<file path="src/rtl/fifo_pkg.sv">
// Shared constants and helpers for the synchronous FIFO family.
package fifo_pkg;

    localparam int DEF_DATA_W = 8;
    localparam int DEF_DEPTH  = 64;
    localparam int DEF_MARGIN = 4;

    // Ceiling log2; clog2(1) is 0.
    function automatic int clog2(input int value);
        int result;
        int v;
        result = 0;
        v = value - 1;
        while (v > 0) begin
            result = result + 1;
            v = v >> 1;
        end
        return result;
    endfunction

endpackage

</file>
<file path="src/rtl/fifo_mem_1r1w.sv">
// Storage array: synchronous write, asynchronous read, contents never reset.
module fifo_mem_1r1w
    import fifo_pkg::*;
#(
    parameter int DATA_W = DEF_DATA_W,
    parameter int DEPTH  = DEF_DEPTH,
    localparam int ADDR_W = clog2(DEPTH)
) (
    input  logic              clk,
    input  logic              wr_en,
    input  logic [ADDR_W-1:0] wr_addr,
    input  logic [DATA_W-1:0] wr_data,
    input  logic [ADDR_W-1:0] rd_addr,
    output logic [DATA_W-1:0] rd_data
);

    logic [DATA_W-1:0] mem [DEPTH];

    always_ff @(posedge clk) begin
        if (wr_en) begin
            mem[wr_addr] <= wr_data;
        end
    end

    assign rd_data = mem[rd_addr];

endmodule

</file>
<file path="src/rtl/fifo_sync_param.sv">
// Parametrised single-clock FIFO with registered or first-word-fall-through read,
// full-range occupancy count, threshold flags and sticky error flags.
module fifo_sync_param
    import fifo_pkg::*;
#(
    parameter int DATA_W   = DEF_DATA_W,
    parameter int DEPTH    = DEF_DEPTH,
    parameter int AF_LEVEL = DEPTH - DEF_MARGIN,
    parameter int AE_LEVEL = DEF_MARGIN,
    parameter int FWFT     = 0,
    localparam int ADDR_W  = clog2(DEPTH),
    localparam int CNT_W   = ADDR_W + 1
) (
    input  logic              clk,
    input  logic              rst,
    input  logic              wr_en,
    input  logic [DATA_W-1:0] buf_in,
    input  logic              rd_en,
    input  logic              clr_err,
    output logic [DATA_W-1:0] buf_out,
    output logic              buf_empty,
    output logic              buf_full,
    output logic              almost_empty,
    output logic              almost_full,
    output logic [CNT_W-1:0]  fifo_counter,
    output logic              overflow,
    output logic              underflow
);

    logic [ADDR_W-1:0] wr_ptr_reg;
    logic [ADDR_W-1:0] rd_ptr_reg;
    logic [CNT_W-1:0]  count_reg;
    logic              overflow_reg;
    logic              underflow_reg;
    logic [DATA_W-1:0] rd_data;
    logic              wr_acc;
    logic              rd_acc;

    // Acceptance uses the flags decoded from the pre-edge count, so a write
    // while full is refused even if a read frees a slot in the same cycle.
    assign wr_acc = wr_en && !buf_full;
    assign rd_acc = rd_en && !buf_empty;

    fifo_mem_1r1w #(
        .DATA_W (DATA_W),
        .DEPTH  (DEPTH)
    ) u_mem (
        .clk     (clk),
        .wr_en   (wr_acc),
        .wr_addr (wr_ptr_reg),
        .wr_data (buf_in),
        .rd_addr (rd_ptr_reg),
        .rd_data (rd_data)
    );

    always_ff @(posedge clk or posedge rst) begin
        if (rst) begin
            wr_ptr_reg    <= '0;
            rd_ptr_reg    <= '0;
            count_reg     <= '0;
            overflow_reg  <= 1'b0;
            underflow_reg <= 1'b0;
        end else begin
            if (wr_acc) begin
                wr_ptr_reg <= wr_ptr_reg + 1'b1;
            end
            if (rd_acc) begin
                rd_ptr_reg <= rd_ptr_reg + 1'b1;
            end
            case ({wr_acc, rd_acc})
                2'b10:   count_reg <= count_reg + 1'b1;
                2'b01:   count_reg <= count_reg - 1'b1;
                default: count_reg <= count_reg;
            endcase
            // Set has priority over clear.
            if (wr_en && buf_full) begin
                overflow_reg <= 1'b1;
            end else if (clr_err) begin
                overflow_reg <= 1'b0;
            end
            if (rd_en && buf_empty) begin
                underflow_reg <= 1'b1;
            end else if (clr_err) begin
                underflow_reg <= 1'b0;
            end
        end
    end

    assign fifo_counter = count_reg;
    assign buf_empty    = (count_reg == '0);
    assign buf_full     = (count_reg == CNT_W'(DEPTH));
    assign almost_empty = (count_reg <= CNT_W'(AE_LEVEL));
    assign almost_full  = (count_reg >= CNT_W'(AF_LEVEL));
    assign overflow     = overflow_reg;
    assign underflow    = underflow_reg;

    generate
        if (FWFT != 0) begin : g_fwft
            assign buf_out = rd_data;
        end else begin : g_registered
            logic [DATA_W-1:0] buf_out_reg;

            always_ff @(posedge clk or posedge rst) begin
                if (rst) begin
                    buf_out_reg <= '0;
                end else if (rd_acc) begin
                    buf_out_reg <= rd_data;
                end
            end

            assign buf_out = buf_out_reg;
        end
    endgenerate

endmodule
</file>
<file path="config.mk">
export PLATFORM = ihp-sg13g2
export DESIGN_NAME = fifo_sync_param
export DESIGN_NICKNAME = d
export VERILOG_FILES = /design/src/rtl/fifo_pkg.sv /design/src/rtl/fifo_mem_1r1w.sv /design/src/rtl/fifo_sync_param.sv
export SDC_FILE = /design/constraint.sdc
export NUM_CORES = 1
export LEC_CHECK = 0
export BUFFER_PORTS_ARGS = -buffer_cell sg13g2_buf_2
export CORE_MARGIN = 20
export CORE_UTILIZATION = 59
export CTS_CLUSTER_DIAMETER = 40
export DETAILED_ROUTE_END_ITERATION = 8
export PLACE_DENSITY = 0.79
export SLEW_MARGIN = 5
export SYNTH_ARGS = -nofsm -noshare
export SYNTH_HDL_FRONTEND = slang
export SYNTH_HIERARCHICAL = 1
export SYNTH_SLANG_ARGS = --single-unit
</file>
<file path="constraint.sdc">
create_clock -name clk -period 4.8 [get_ports clk]
set_input_delay 0.48 -clock clk [delete_from_list [all_inputs] [get_ports clk]]
set_output_delay 0.48 -clock clk [all_outputs]
set_load 0.005 [all_outputs]
</file>
== Word-level counts from Yosys, hierarchy flattened ==
Memory sizes are Yosys's and may differ from the RTL's. A register that Yosys moved wholly into a read port is not among the register bits.
Index checks and enable logic that the tools add are counted.

* Register bits after elaboration: 21
* Memory bits (writable): 512
* Bits of input ports: 13
* Memories: 1

{| class="wikitable"
|+ Memories
! memory !! words !! width !! rd ports !! clocked after Yosys merged registers in !! wr ports !! RTL line !! source
|-
| u_mem.mem || 64 || 8 || 1 || 1 || 1 || fifo_mem_1r1w.sv:17 || <nowiki>logic [DATA_W-1:0] mem [DEPTH];</nowiki>
|}

* Add/subtract/negate cells: 4
* $lt $le $gt $ge: 2
* Equality and inequality tests: 3
* Multiplexer cells: 6
* Reduce and logical (&&, ||, !) cells: 10

{| class="wikitable"
|+ Operator list
! kind !! number
|-
| 7-bit one-hot mux with 2 select lines || 1
|-
| 6-bit by 1-bit adder with 6-bit output, second input constant || 2
|-
| 7-bit by 1-bit adder with 7-bit output, second input constant || 1
|-
| 7-bit equality test, second input constant || 1
|-
| 7-bit by 6-bit greater-or-equal comparator with 1-bit output, second input constant || 1
|-
| 7-bit by 3-bit less-or-equal comparator with 1-bit output, second input constant || 1
|-
| 7-bit zero test || 1
|-
| 7-bit by 1-bit subtractor with 7-bit output, second input constant || 1
|-
| 2-bit nonzero test || 3
|-
| 1-bit 2-to-1 mux || 5
|-
| 1-bit logical AND || 4
|-
| 2-bit by 1-bit equality test with 1-bit output, second input constant || 1
|-
| 2-bit equality test, second input constant || 1
|-
| 1-bit zero test || 2
|}

== Longest topological paths before layout ==
Gate-level depths: netlist of run 1.

* Word-level depth: 5
* Gate-level depth with buffers: 13
* Gate-level depth less buffers: 7

== Modules after synthesis ==
The synthesis of run 1 kept the hierarchy.

{| class="wikitable"
|+ By module, submodules not included
! module !! instances !! cells each !! area an instance (µm²) !! seq. area each (µm²)
|-
| fifo_mem_1r1w || 1 || 1,611 || 44,897.3 || 25,082.3
|-
| fifo_sync_param || 1 || 137 || 2,679.8 || 1,420.7
|}

== Least setup slack after synthesis of run 1 ==
No wires, ideal clock.

* Kind: input -> register
* Start point: input wr_en
* End point: memory u_mem/mem[14][6] (netlist bit)
* Library setup time: 0.118 ns
* Arrival: 1.594 ns
* Required time: 4.682 ns
* Setup slack: 3.088 ns
* Stages on the path: 11
* Cell sequence: buf_1 > and2_1 > buf_4 > buf_8 > nor2b_2 > buf_8 > nand3_1 > buf_4 > nand2b_2 > buf_8 > mux2_1

* Longest elaborated chain between the ends: 3

{| class="wikitable"
|+ RTL lines
! item !! RTL line !! source
|-
| start: declaration || fifo_sync_param.sv:16 || <nowiki>input logic wr_en,</nowiki>
|-
| 1-bit logical AND || fifo_sync_param.sv:41 || <nowiki>assign wr_acc = wr_en && !buf_full;</nowiki>
|-
| net wr_acc || fifo_sync_param.sv:36 || <nowiki>logic wr_acc;</nowiki>
|-
| 1-bit 2-to-1 mux || fifo_mem_1r1w.sv:20 || <nowiki>if (wr_en) begin</nowiki>
|-
| 1-bit 2-to-1 mux (not written as such) || fifo_mem_1r1w.sv:21 || <nowiki>mem[wr_addr] <= wr_data;</nowiki>
|-
| end: declaration || fifo_mem_1r1w.sv:17 ||
|}

The timed path passes the listed nets, and every way through them passes these cells.

== Worst setup path after layout of run 1 ==
* Start point: register count_reg[5], in the netlist fifo_counter[5]
* End point: memory u_mem/mem[23][3] (netlist bit)

* Longest elaborated chain between the ends: 5

{| class="wikitable"
|+ RTL lines
! item !! RTL line !! source
|-
| start: declaration || fifo_sync_param.sv:32 || <nowiki>logic [CNT_W-1:0] count_reg;</nowiki>
|-
| start signal: assignment || fifo_sync_param.sv:71 || <nowiki>2'b10: count_reg <= count_reg + 1'b1;</nowiki>
|-
| start signal: assignment || fifo_sync_param.sv:72 || <nowiki>2'b01: count_reg <= count_reg - 1'b1;</nowiki>
|-
| start signal: assignment || fifo_sync_param.sv:73 || <nowiki>default: count_reg <= count_reg;</nowiki>
|-
| 7-bit equality test || fifo_sync_param.sv:91 || <nowiki>assign buf_full = (count_reg == CNT_W'(DEPTH));</nowiki>
|-
| 1-bit zero test || fifo_sync_param.sv:41 ||
|-
| 1-bit logical AND || fifo_sync_param.sv:41 ||
|-
| 1-bit 2-to-1 mux || fifo_mem_1r1w.sv:20 ||
|-
| 1-bit 2-to-1 mux (not written as such) || fifo_mem_1r1w.sv:21 ||
|}

Every way passes these cells.

==> out/qor_table.md, run 1 <==
| Result | Value | Unit |
|---|---|---|
| Core Box Area | 0.0794 | mm² |
| Number of hold buffers added after CTS | 0 | - |
| DPL Wire Length | 59900 | µm |
| Clock sink total | 541 | - |
| Worst Hold Path EP | overflow$_DFFE_PP0P_ | - |
| Residual antenna-violating net count after detailed routing | 0 | - |
| Ordered cell list for the critical path | nor2_1, nand3_1, and2_1, buf_1, nand4_1, nor2_1, mux2_1 | - |
| CTS tree | built | - |
| Worst reg2reg path endpoint | u_mem/mem[23][3]$_DFFE_PP_ | - |
| Die boundary width | 324 | µm |
| Number of port buffers | 33 | - |
| R2R depth | 7 | - |
| Portion of total power attributed to combinational logic | 0.213 | - |
| Final worst path period share | 0.584 | - |
| Ranking of synthesized cells by area | sg13g2_dfrbpq_1 56%, sg13g2_mux2_1 21%, sg13g2_mux4_1 11% | - |
| Number of antenna violations at the first check in global routing | 0 | - |
| First-pass GRT wire length | 126000 | µm |
| Number of cells on the worst hold path | 2 | - |
| Top cell type's share of synthesized area | 0.557 | - |
| Ratio of total power to cell area | 332 | mW/mm² |
| Sum of overflow across all layers after global routing | 0 | - |
| Final number of setup-violating endpoints | 0 | - |
| Beginning of the worst hold path | overflow$_DFFE_PP0P_ | - |
| Cell Int Power | 15000 | µW |
| DRT Metal2 WL | 44400 | µm |
| Starting density of the core | 0.600 | - |
| Slack of the worst reg-to-reg path | 2.00 | ns |
| Highest cell delay on the worst timing path | 0.80 | ns |
| All-Layer GR Usage | 0.104 | - |
| DRT iter0 DRCs | 680 | - |
| Total placed cells including tap cells | 2246 | - |
| Wirelength, routed | 84000 | µm |
| Max_cap viols | 0 | - |
| Die span in y | 324 | µm |
| HP Class | reg -> reg | - |
| Final Hold Viols | 0 | - |
| Post-CTS resize count | 0 | - |
| Post-CTS Setup Repair Bufs | 0 | - |
| CTS buffer count | 121 | - |
| Setup crit end kind | flip-flop | - |
| Final non-filler cell total | 2458 | - |
| Cell row count | 74 | - |
| First drt pass iteration count | 5 | - |
| Number of buffers between clock root and the deepest sink | 3 | - |
| Length of routed Metal4 wiring | 2230 | µm |
| Maximum vdd drop | 5.78 | mV |
| Pins over their fanout limit | 1 | - |
| Number of distinct library cell variants in the gate-level netlist after synthesis | 37 | - |
| Slew at the pin closest to its max-slew limit | 0.898 | ns |
| Proportion of layout cells with a drive suffix above 1 | 0.102 | - |
| Clock period minus worst slack | 2.80 | ns |
| Max-slew headroom | 0.642 | - |
| Routed via count | 15072 | - |
| Routability congestion estimate | 0.456 | - |
| Crit path DAT | 3.01 | ns |
| Fraction of power spent switching nets | 0.208 | - |
| Achievable Freq | 0.357 | GHz |
| Area enclosed by the die boundary | 0.105 | mm² |
| # H-tree levels | 4 | - |
| Final design utilization | 0.716 | - |
| Sequential area share after synthesis | 0.557 | - |
| Mean instance size in the synthesized netlist | 27.2 | µm² |
| Setup crit start kind | flip-flop | - |
| Detail-routed net length per standard cell | 34.2 | µm |
| Ant diodes | 0 | - |
| Worst-path fanout max | 8 | - |
| Highest layer used for signal routing | Metal5 | - |
| Pins Over Slew Limit | 0 | - |
| Net Switching | 3920 | µW |
| DRC violations left | 0 | - |
| Post-synthesis register bit count | 541 | - |
| Number of filler cells placed in the layout | 2969 | - |
| Largest register FFs | 512 | - |
| Clock latency at the later pin of the worst-skew pair | 0.34 | ns |
| IO Count | 34 | - |
| Clk pin slew, worst setup/hold paths | 0.02 | ns |
| Post-synth top area cell | sg13g2_dfrbpq_1 | - |
| Number of tap cells added at floorplan | 0 | - |
| Most prevalent standard cell on the critical path | sg13g2_nor2_1 | - |
| Routed wl Metal3 | 37300 | µm |
| Launch point of the worst reg-to-reg path | fifo_counter[5]$_DFFE_PP0P_ | - |
| Vias in the first global route | 16560 | - |
| Root buffer cell | sg13g2_buf_16 | - |
| Failing checks | fanout limit | - |
| Yosys warning count | 4 | - |
| Final setup TNS | 0 | ns |
| Synth-to-layout area growth | 19.4 | % |
| Critical setup path kind | reg -> reg | - |
| Mean number of vias per cell | 6.13 | - |
| Number of cells produced by synthesis | 1748 | - |
| Outcome | complete, but fails checks | - |
| Overall Power | 18900 | µW |
| Post-route clock skew | 0.0136 | ns |
| Clock network power share | 0.331 | - |
| Required time reported for the critical path endpoint | 5.01 | ns |
| Number of nets in the finished design | 2382 | - |
| Leakage Power | 1.90 | µW |
| Slowest CP cell | sg13g2_nor2_1 | - |
| Pin count of the biggest net entering global routing | 17 | - |
| RSZ-0062 raised after global routing | no | - |
| Sequential group share of total power | 0.456 | - |
| Mapped Area | 0.0476 | mm² |
==> logic make-up after synthesis <==
family / after synthesis / synth area share
buffers and inverters: 215 / 0.0646
AO/OA/AOI/OAI: 46 / 0.00949
multiplexers: 682 / 0.316
AND/OR/NAND/NOR: 245 / 0.0469
XOR/XNOR: 18 / 0.00549
flip-flops: 541 / 0.557
other: 1 / 0.000153
==> through the flow <==
step / hold slack, ns / setup slack, ns / area [µm²]
6_report: 0.285 / 2.00 / 56800
4_1_cts: 0.289 / 2.12 / 56800
5_1_grt: 0.317 / 1.91 / 56800
2_1_floorplan: 0.258 / 3.09 / 51300
3_5_place_dp: 0.281 / 2.03 / 49700
3_3_place_gp: 0.279 / 2.08 / 49700
==> layout make-up <==
type	count	area, µm²	area share
Inverter	15	85.3	0.00150
Timing Repair Buffer	187	1420	0.0249
Sequential cell	541	26500	0.467
Tie cell	512	3720	0.0654
Clock inverter	52	368	0.00648
Clock buffer	160	6710	0.118
Multi-Input combinational cell	991	18000	0.317
==> metal layers <==
metal,vias up,track usage
Metal5,-,0
Metal2,7077,0.251
Metal4,10,0.00428
Metal1,7723,-
Metal3,262,0.170
==> placed cells by master, fill, tap and decap left out, types with 12 or more instances in the layout <==
cell type        Yosys  layout
sg13g2_mux2_1      548     548
sg13g2_dfrbpq_1    541     541
sg13g2_tiehi         1     512
sg13g2_buf_1        61     154
sg13g2_buf_16       12     135
sg13g2_mux4_1      134     134
sg13g2_nor2_1       82      82
sg13g2_inv_1        13      34
sg13g2_buf_2        21      33
sg13g2_o21ai_1      30      30
sg13g2_nand2_1      27      27
sg13g2_buf_8        30      25
sg13g2_inv_2         2      25
sg13g2_nand3_1      23      23
sg13g2_nand2b_1     17      17
sg13g2_or2_1        15      15
sg13g2_xnor2_1      14      14
sg13g2_nor3_1       14      14
sg13g2_nand4_1      12      12
==> how the worst max path moves through the flow <==
stage	from	endpoint	cells past startpoint
floorplan	wr_en	u_mem/mem[14][6]$_DFFE_PP_	11
global placement	wr_en	u_mem/mem[23][3]$_DFFE_PP_	6
detailed placement	wr_en	u_mem/mem[23][3]$_DFFE_PP_	6
CTS	fifo_counter[5]$_DFFE_PP0P_	u_mem/mem[23][4]$_DFFE_PP_	7
global route	fifo_counter[0]$_DFFE_PP0P_	u_mem/mem[23][4]$_DFFE_PP_	7
finish	fifo_counter[5]$_DFFE_PP0P_	u_mem/mem[23][3]$_DFFE_PP_	7
==> worst max-delay path: cells and delay by family (launching register included) <==
kind | cells | cell delay (ns)
AND/OR/NAND/NOR | 5 | 1.94
multiplexers | 1 | 0.29
flip-flops | 1 | 0.25
buffers and inverters | 1 | 0.19
==> power by group through the flow <==
| stage | clock [µW] | sequential (µW) | combinational, µW |
|---|---|---|---|
| final | 6250 | 8600 | 4020 |
| after global routing | 6450 | 8700 | 4260 |
| after CTS | 6270 | 8600 | 4000 |
| after detailed placement | 0 | 8630 | 3950 |
| after global placement | 0 | 8580 | 3910 |
| after floorplan | 0 | 8390 | 3570 |
==> Yosys cell counts (all sizes together) <==
library cell / count
mux2: 548
dfrbpq: 541
buf: 200
mux4: 134
nor2: 91
o21ai: 30
nand2: 27
nand3: 23
nand2b: 19
nor3: 18
inv: 15
or2: 15
nor4: 14
xnor2: 14
nor2b: 13
nand4: 12
a21oi: 6
a22oi: 5
and2: 5
a21o: 4
xor2: 4
and3: 3
or4: 3
nand3b: 2
a221oi: 1
tiehi: 1
Power figures use the tool's default switching activity.
==> run 2, diff against run 1 <==
==> constraint.sdc (replaced) <==
create_clock -name clk -period 2.6 [get_ports clk]
set_input_delay 0.26 -clock clk [delete_from_list [all_inputs] [get_ports clk]]
set_output_delay 0.26 -clock clk [all_outputs]
set_load 0.005 [all_outputs]
==> out/qor_table.md, run 2 (same netlist as run 1, synthesis figures left out) <==
| Result | Value | Unit |
|---|---|---|
| Outcome | complete, but fails checks | - |
| Failing checks | fanout limit | - |
| Leakage Power | 1.87 | µW |
| Post-CTS resize count | 0 | - |
| Crit path DAT | 2.45 | ns |
| Root buffer cell | sg13g2_buf_16 | - |
| Synth-to-layout area growth | 20.4 | % |
| HP Class | in -> reg | - |
| Number of nets in the finished design | 2431 | - |
| Pin count of the biggest net entering global routing | 17 | - |
| Clock period minus worst slack | 2.24 | ns |
| Leading cell types in the layout, fill and taps excluded | 548 x sg13g2_mux2_1, 541 x sg13g2_dfrbpq_1, 512 x sg13g2_tiehi | - |
| Final setup TNS | 0 | ns |
| Routed via count | 15302 | - |
| Routability congestion estimate | 0.463 | - |
| Worst-path fanout max | 8 | - |
| Mean number of vias per cell | 6.12 | - |
| CTS buffer count | 120 | - |
| Achievable Freq | 0.445 | GHz |
| Vias in the first global route | 16785 | - |
| Setup crit start kind | flip-flop | - |
| Critical setup path kind | reg -> reg | - |
| Cell Int Power | 27700 | µW |
| Ratio of total power to cell area | 612 | mW/mm² |
| First-pass GRT wire length | 130000 | µm |
| Pins Over Slew Limit | 0 | - |
| Die span in y | 324 | µm |
| Ordered cell list for the critical path | nor2_1, nand3_1, and2_1, nor2b_2, nand2_1, nand2b_1, mux2_1 | - |
| Residual antenna-violating net count after detailed routing | 0 | - |
| Post-route design area | 0.0573 | mm² |
| Cell area after placement | 0.0502 | mm² |
| Post-route clock skew | 0.00847 | ns |
| Number of antenna violations at the first check in global routing | 0 | - |
| Fraction of power spent switching nets | 0.210 | - |
| RSZ-0062 raised after global routing | no | - |
| Clk pin slew, worst setup/hold paths | 0.02 | ns |
| Number of hold buffers added after CTS | 0 | - |
| DRT Metal2 WL | 45700 | µm |
| Bufs and invs on worst path | 0 | - |
| Final worst path period share | 0.863 | - |
| Clock network power share | 0.331 | - |
| Portion of total power attributed to combinational logic | 0.216 | - |
| Number of port buffers | 33 | - |
| Final number of setup-violating endpoints | 0 | - |
| Most common library cell in the layout ignoring fill and taps | sg13g2_mux2_1 | - |
| Routed wl Metal3 | 38300 | µm |
| Post-CTS Setup Repair Bufs | 0 | - |
| CTS tree | built | - |
| Max-slew headroom | 0.716 | - |
| Detail-routed net length per standard cell | 34.5 | µm |
| R2R depth | 7 | - |
| Number of cells on the critical path | 7 | - |
| Sum of overflow across all layers after global routing | 0 | - |
| Highest cell delay on the worst timing path | 0.51 | ns |
| Final Hold Viols | 0 | - |
| Setup crit end kind | flip-flop | - |
| Die boundary width | 324 | µm |
| DRT iter0 DRCs | 804 | - |
| Core Box Area | 0.0794 | mm² |
| Wirelength, routed | 86300 | µm |
| DRC violations left | 0 | - |
| Slowest CP cell | sg13g2_nand2_1 | - |
| Sequential group share of total power | 0.453 | - |
| IO Count | 34 | - |
| Net Switching | 7350 | µW |
| Area enclosed by the die boundary | 0.105 | mm² |
| Hold_ws | 0.134 | ns |
| Required time reported for the critical path endpoint | 2.81 | ns |
| Length of routed Metal4 wiring | 2340 | µm |
| Largest register FFs | 512 | - |
| Clock latency at the later pin of the worst-skew pair | 0.34 | ns |
| Slew at the pin closest to its max-slew limit | 0.711 | ns |
| Starting density of the core | 0.600 | - |
| Ant diodes | 0 | - |
| Number of tap cells added at floorplan | 0 | - |
| Crit path max-delay family | simple AND/OR/NAND/NOR gates | - |
| Proportion of layout cells with a drive suffix above 1 | 0.108 | - |
| Clock sink total | 541 | - |
| Pins over their fanout limit | 1 | - |
| First drt pass iteration count | 5 | - |
| All-Layer GR Usage | 0.108 | - |
| DPL Wire Length | 62300 | µm |
| Number of buffers between clock root and the deepest sink | 3 | - |
| Number of filler cells placed in the layout | 2976 | - |
| Number of cells on the worst hold path | 4 | - |
| # H-tree levels | 4 | - |
| Maximum vdd drop | 12.5 | mV |
| Cell row count | 74 | - |
| Max_cap viols | 0 | - |
[run 2: cell types whose count changed in the layout (fill, tap and decap cells not counted)]
cell / delta
sg13g2_buf_8: -2
sg13g2_buf_4: +2
sg13g2_buf_2: +17
sg13g2_inv_4: +7
sg13g2_inv_1: -2
sg13g2_inv_2: -9
sg13g2_buf_16: +3
sg13g2_buf_1: +27
[run 2: metal layers]
layer / part of all wire / global-route usage
Metal4: 0.027 / 0.00375
Metal3: 0.44 / 0.174
Metal5: 0.00041 / 0
Metal2: 0.53 / 0.261
[run 2: worst reg2reg max path, stage delays in order (launching register included)]
cell and delay, ns:
sg13g2_dfrbpq_1 0.25, sg13g2_nor2_1 0.12, sg13g2_nand3_1 0.10, sg13g2_and2_1 0.22, sg13g2_nor2b_2 0.23, sg13g2_nand2_1 0.51
sg13g2_nand2b_1 0.44, sg13g2_mux2_1 0.25
[run 2: layout make-up]
cell class	instances	area (µm²)	area share
clock buffer	157	6710	0.117
clock inverter	48	368	0.00643
inverter	15	85.3	0.00149
multi-input combinational	991	18000	0.314
sequential	541	26500	0.463
tie	512	3720	0.0649
timing repair buffer	237	1890	0.0330
[run 2: power groups by stage]
stage               Combinational, µW  Sequential [µW]  Clock [µW]
floorplan                        6600            15500           0
global placement                 7310            15800           0
detailed placement               7450            15900           0
CTS                              7540            15900       11600
global route                     8010            16100       12000
finish                           7560            15900       11600
[run 2: worst paths after layout]
kind,from,to,slack [ns]
setup / recovery,fifo_counter[5]$_DFFE_PP0P_,u_mem/mem[12][1]$_DFFE_PP_,0.36
hold / removal,clr_err,overflow$_DFFE_PP0P_,0.13
setup reg to reg,fifo_counter[5]$_DFFE_PP0P_,u_mem/mem[12][1]$_DFFE_PP_,0.36
hold reg to reg,overflow$_DFFE_PP0P_,overflow$_DFFE_PP0P_,0.30
max in group asynchronous,rst,buf_out[0]$_DFFE_PP0P_,1.83
min in group asynchronous,rst,fifo_counter[3]$_DFFE_PP0P_,0.18
[run 2: stage by stage]
step / util / worst slack [ns] / power [µW] / instances
finish: 0.722 / 0.355 / 35000 / 2501
CTS: 0.722 / 0.389 / 35000 / 2501
detailed placement: 0.632 / 0.416 / 23400 / 2296
global placement: 0.632 / 0.517 / 23100 / 2296
floorplan: - / 0.931 / 22100 / 2259
global route: 0.722 / 0.214 / 36000 / 2501
==> run 3, diff against run 2 <==
--- a/config.mk
+++ b/config.mk
@@ -11,6 +11,7 @@
 export CTS_CLUSTER_DIAMETER = 40
 export DETAILED_ROUTE_END_ITERATION = 8
 export PLACE_DENSITY = 0.79
+export SETUP_SLACK_MARGIN = 0.4
 export SLEW_MARGIN = 5
 export SYNTH_ARGS = -nofsm -noshare
 export SYNTH_HDL_FRONTEND = slang
==> out/qor_table.md, run 3 (same netlist as run 1, synthesis figures left out) <==
| Result | Value | Unit |
|---|---|---|
| Required time reported for the critical path endpoint | 2.81 | ns |
| Beginning of the worst hold path | clr_err | - |
| Residual antenna-violating net count after detailed routing | 0 | - |
| # H-tree levels | 4 | - |
| Routed via count | 15255 | - |
| Pins over their fanout limit | 1 | - |
| Area enclosed by the die boundary | 0.105 | mm² |
| Worst setup slack after layout | 0.399 | ns |
| Proportion of layout cells with a drive suffix above 1 | 0.112 | - |
| Mean number of vias per cell | 6.09 | - |
| Final design utilization | 0.723 | - |
| Number of antenna violations at the first check in global routing | 0 | - |
| Max_cap viols | 0 | - |
| Ratio of total power to cell area | 610 | mW/mm² |
| Clock period minus worst slack | 2.20 | ns |
| Largest register FFs | 512 | - |
| HP Class | in -> reg | - |
| Routability congestion estimate | 0.463 | - |
| DRC violations left | 0 | - |
| Sum of overflow across all layers after global routing | 0 | - |
| Final number of setup-violating endpoints | 0 | - |
| Clock latency at the later pin of the worst-skew pair | 0.34 | ns |
| Slew at the pin closest to its max-slew limit | 0.742 | ns |
| Wirelength, routed | 86300 | µm |
| Critical setup path kind | reg -> reg | - |
| Vias in the first global route | 16787 | - |
| Final setup TNS | 0 | ns |
| Worst reg2reg path endpoint | u_mem/mem[43][0]$_DFFE_PP_ | - |
| Worst slack at placement | 0.416 | ns |
| Final worst path period share | 0.846 | - |
| Ant diodes | 0 | - |
| Outcome | complete, but fails checks | - |
| Number of hold buffers added after CTS | 0 | - |
| Synth-to-layout area growth | 20.6 | % |
| Die boundary width | 324 | µm |
| CTS buffer count | 120 | - |
| Failing checks | fanout limit | - |
| Number of filler cells placed in the layout | 2966 | - |
| Number of nets in the finished design | 2434 | - |
| Cell row count | 74 | - |
| Slowest CP cell | sg13g2_nor2_1 | - |
| Clock sink total | 541 | - |
| Ordered cell list for the critical path | nor2_1, nand3_1, and2_1, nand3_1, buf_1, nor2_1, mux2_1 | - |
| Setup crit end kind | flip-flop | - |
| Final Hold Viols | 0 | - |
| Max-slew headroom | 0.704 | - |
| Worst Hold Path EP | overflow$_DFFE_PP0P_ | - |
| Number of tap cells added at floorplan | 0 | - |
| CTS tree | built | - |
| DRT iter0 DRCs | 781 | - |
| Core Box Area | 0.0794 | mm² |
| Clk pin slew, worst setup/hold paths | 0.02 | ns |
| RSZ-0062 raised after global routing | yes | - |
| Most common library cell in the layout ignoring fill and taps | sg13g2_mux2_1 | - |
| Slack of the worst reg-to-reg path | 0.40 | ns |
| Maximum vdd drop | 12.5 | mV |
| DPL Wire Length | 62300 | µm |
| Leakage Power | 1.87 | µW |
| IO Count | 34 | - |
| Highest cell delay on the worst timing path | 0.55 | ns |
| Post-route clock skew | 0.00982 | ns |
| Starting density of the core | 0.600 | - |
| R2R depth | 7 | - |
| Die span in y | 324 | µm |
| First-pass GRT wire length | 130000 | µm |
| First drt pass iteration count | 4 | - |
| Number of port buffers | 33 | - |
| Pin count of the biggest net entering global routing | 17 | - |
| Setup crit start kind | flip-flop | - |
| Number of cells on the worst hold path | 4 | - |
| Number of buffers between clock root and the deepest sink | 3 | - |
| Pins Over Slew Limit | 0 | - |
| Root buffer cell | sg13g2_buf_16 | - |
| Leading cell types in the layout, fill and taps excluded | 548 x sg13g2_mux2_1, 541 x sg13g2_dfrbpq_1, 512 x sg13g2_tiehi | - |
| Launch point of the worst reg-to-reg path | fifo_counter[5]$_DFFE_PP0P_ | - |
| Achievable Freq | 0.454 | GHz |
| All-Layer GR Usage | 0.108 | - |
| Crit path DAT | 2.41 | ns |
| Detail-routed net length per standard cell | 34.5 | µm |
| Worst-path fanout max | 8 | - |
run 3: cell count changes in the layout (fill, tap and decap cells not counted), sizes merged:
cell and change:
buf +3
run 3: power by group:
| part | total [µW] | internal (µW) | switching (µW) |
|---|---|---|---|
| combinational | 7560 | 4530 | 3030 |
| sequential | 15900 | 14800 | 1030 |
| clock | 11600 | 8310 | 3270 |
| total | 35000 | 27700 | 7330 |
run 3: final cells by class:
| cell class | count | area [µm²] | area share |
|---|---|---|---|
| inverter | 15 | 85.3 | 0.00149 |
| sequential | 541 | 26500 | 0.462 |
| tie | 512 | 3720 | 0.0648 |
| multi-input combinational | 991 | 18000 | 0.314 |
| clock inverter | 48 | 368 | 0.00642 |
| timing repair buffer | 240 | 1970 | 0.0343 |
| clock buffer | 157 | 6710 | 0.117 |
run 3: per-layer routing:
| metal | GRT usage | routed length, µm | part of all wire | vias up |
|---|---|---|---|---|
| Metal3 | 0.174 | 38100 | 0.44 | 259 |
| Metal1 | - | - | - | 7814 |
| Metal4 | 0.00375 | 2350 | 0.027 | 8 |
| Metal2 | 0.261 | 45800 | 0.53 | 7174 |
| Metal5 | 0 | 95 | 0.0011 | - |
run 3: how the worst max path moves through the flow:
stage | from | endpoint | slack, ns | depth (start not counted)
3_5_place_dp | fifo_counter[5]$_DFFE_PP0P_ | u_mem/mem[36][7]$_DFFE_PP_ | 0.42 | 8
5_1_grt | fifo_counter[5]$_DFFE_PP0P_ | u_mem/mem[35][4]$_DFFE_PP_ | 0.31 | 7
6_report | fifo_counter[5]$_DFFE_PP0P_ | u_mem/mem[43][0]$_DFFE_PP_ | 0.40 | 7
2_1_floorplan | fifo_counter[3]$_DFFE_PP0P_ | u_mem/mem[14][7]$_DFFE_PP_ | 0.93 | 13
4_1_cts | fifo_counter[5]$_DFFE_PP0P_ | u_mem/mem[32][0]$_DFFE_PP_ | 0.40 | 8
3_3_place_gp | fifo_counter[5]$_DFFE_PP0P_ | u_mem/mem[9][2]$_DFFE_PP_ | 0.52 | 8
run 3: critical path, delay by kind of cell (launching register included):
family | cells | cell delay, ns
AND/OR/NAND/NOR | 5 | 1.28
multiplexers | 1 | 0.29
buffers and inverters | 1 | 0.26
flip-flops | 1 | 0.25
run 3: through the flow:
step | std cells | hold slack, ns | cell area, µm² | power [µW]
after global placement | 2296 | 0.287 | 50200 | 23100
after CTS | 2501 | 0.0866 | 57300 | 35000
after global routing | 2504 | 0.101 | 57400 | 36100
after floorplan | 2259 | 0.258 | 51300 | 22100
final | 2504 | 0.135 | 57400 | 35000
after detailed placement | 2296 | 0.288 | 50200 | 23400
run 3: repair_timing:
action,in CTS,in global routing
resized for setup,1,8
setup buffers,0,3
pin swaps,0,4
endpoints found under the setup margin,5,156
cloned,0,0
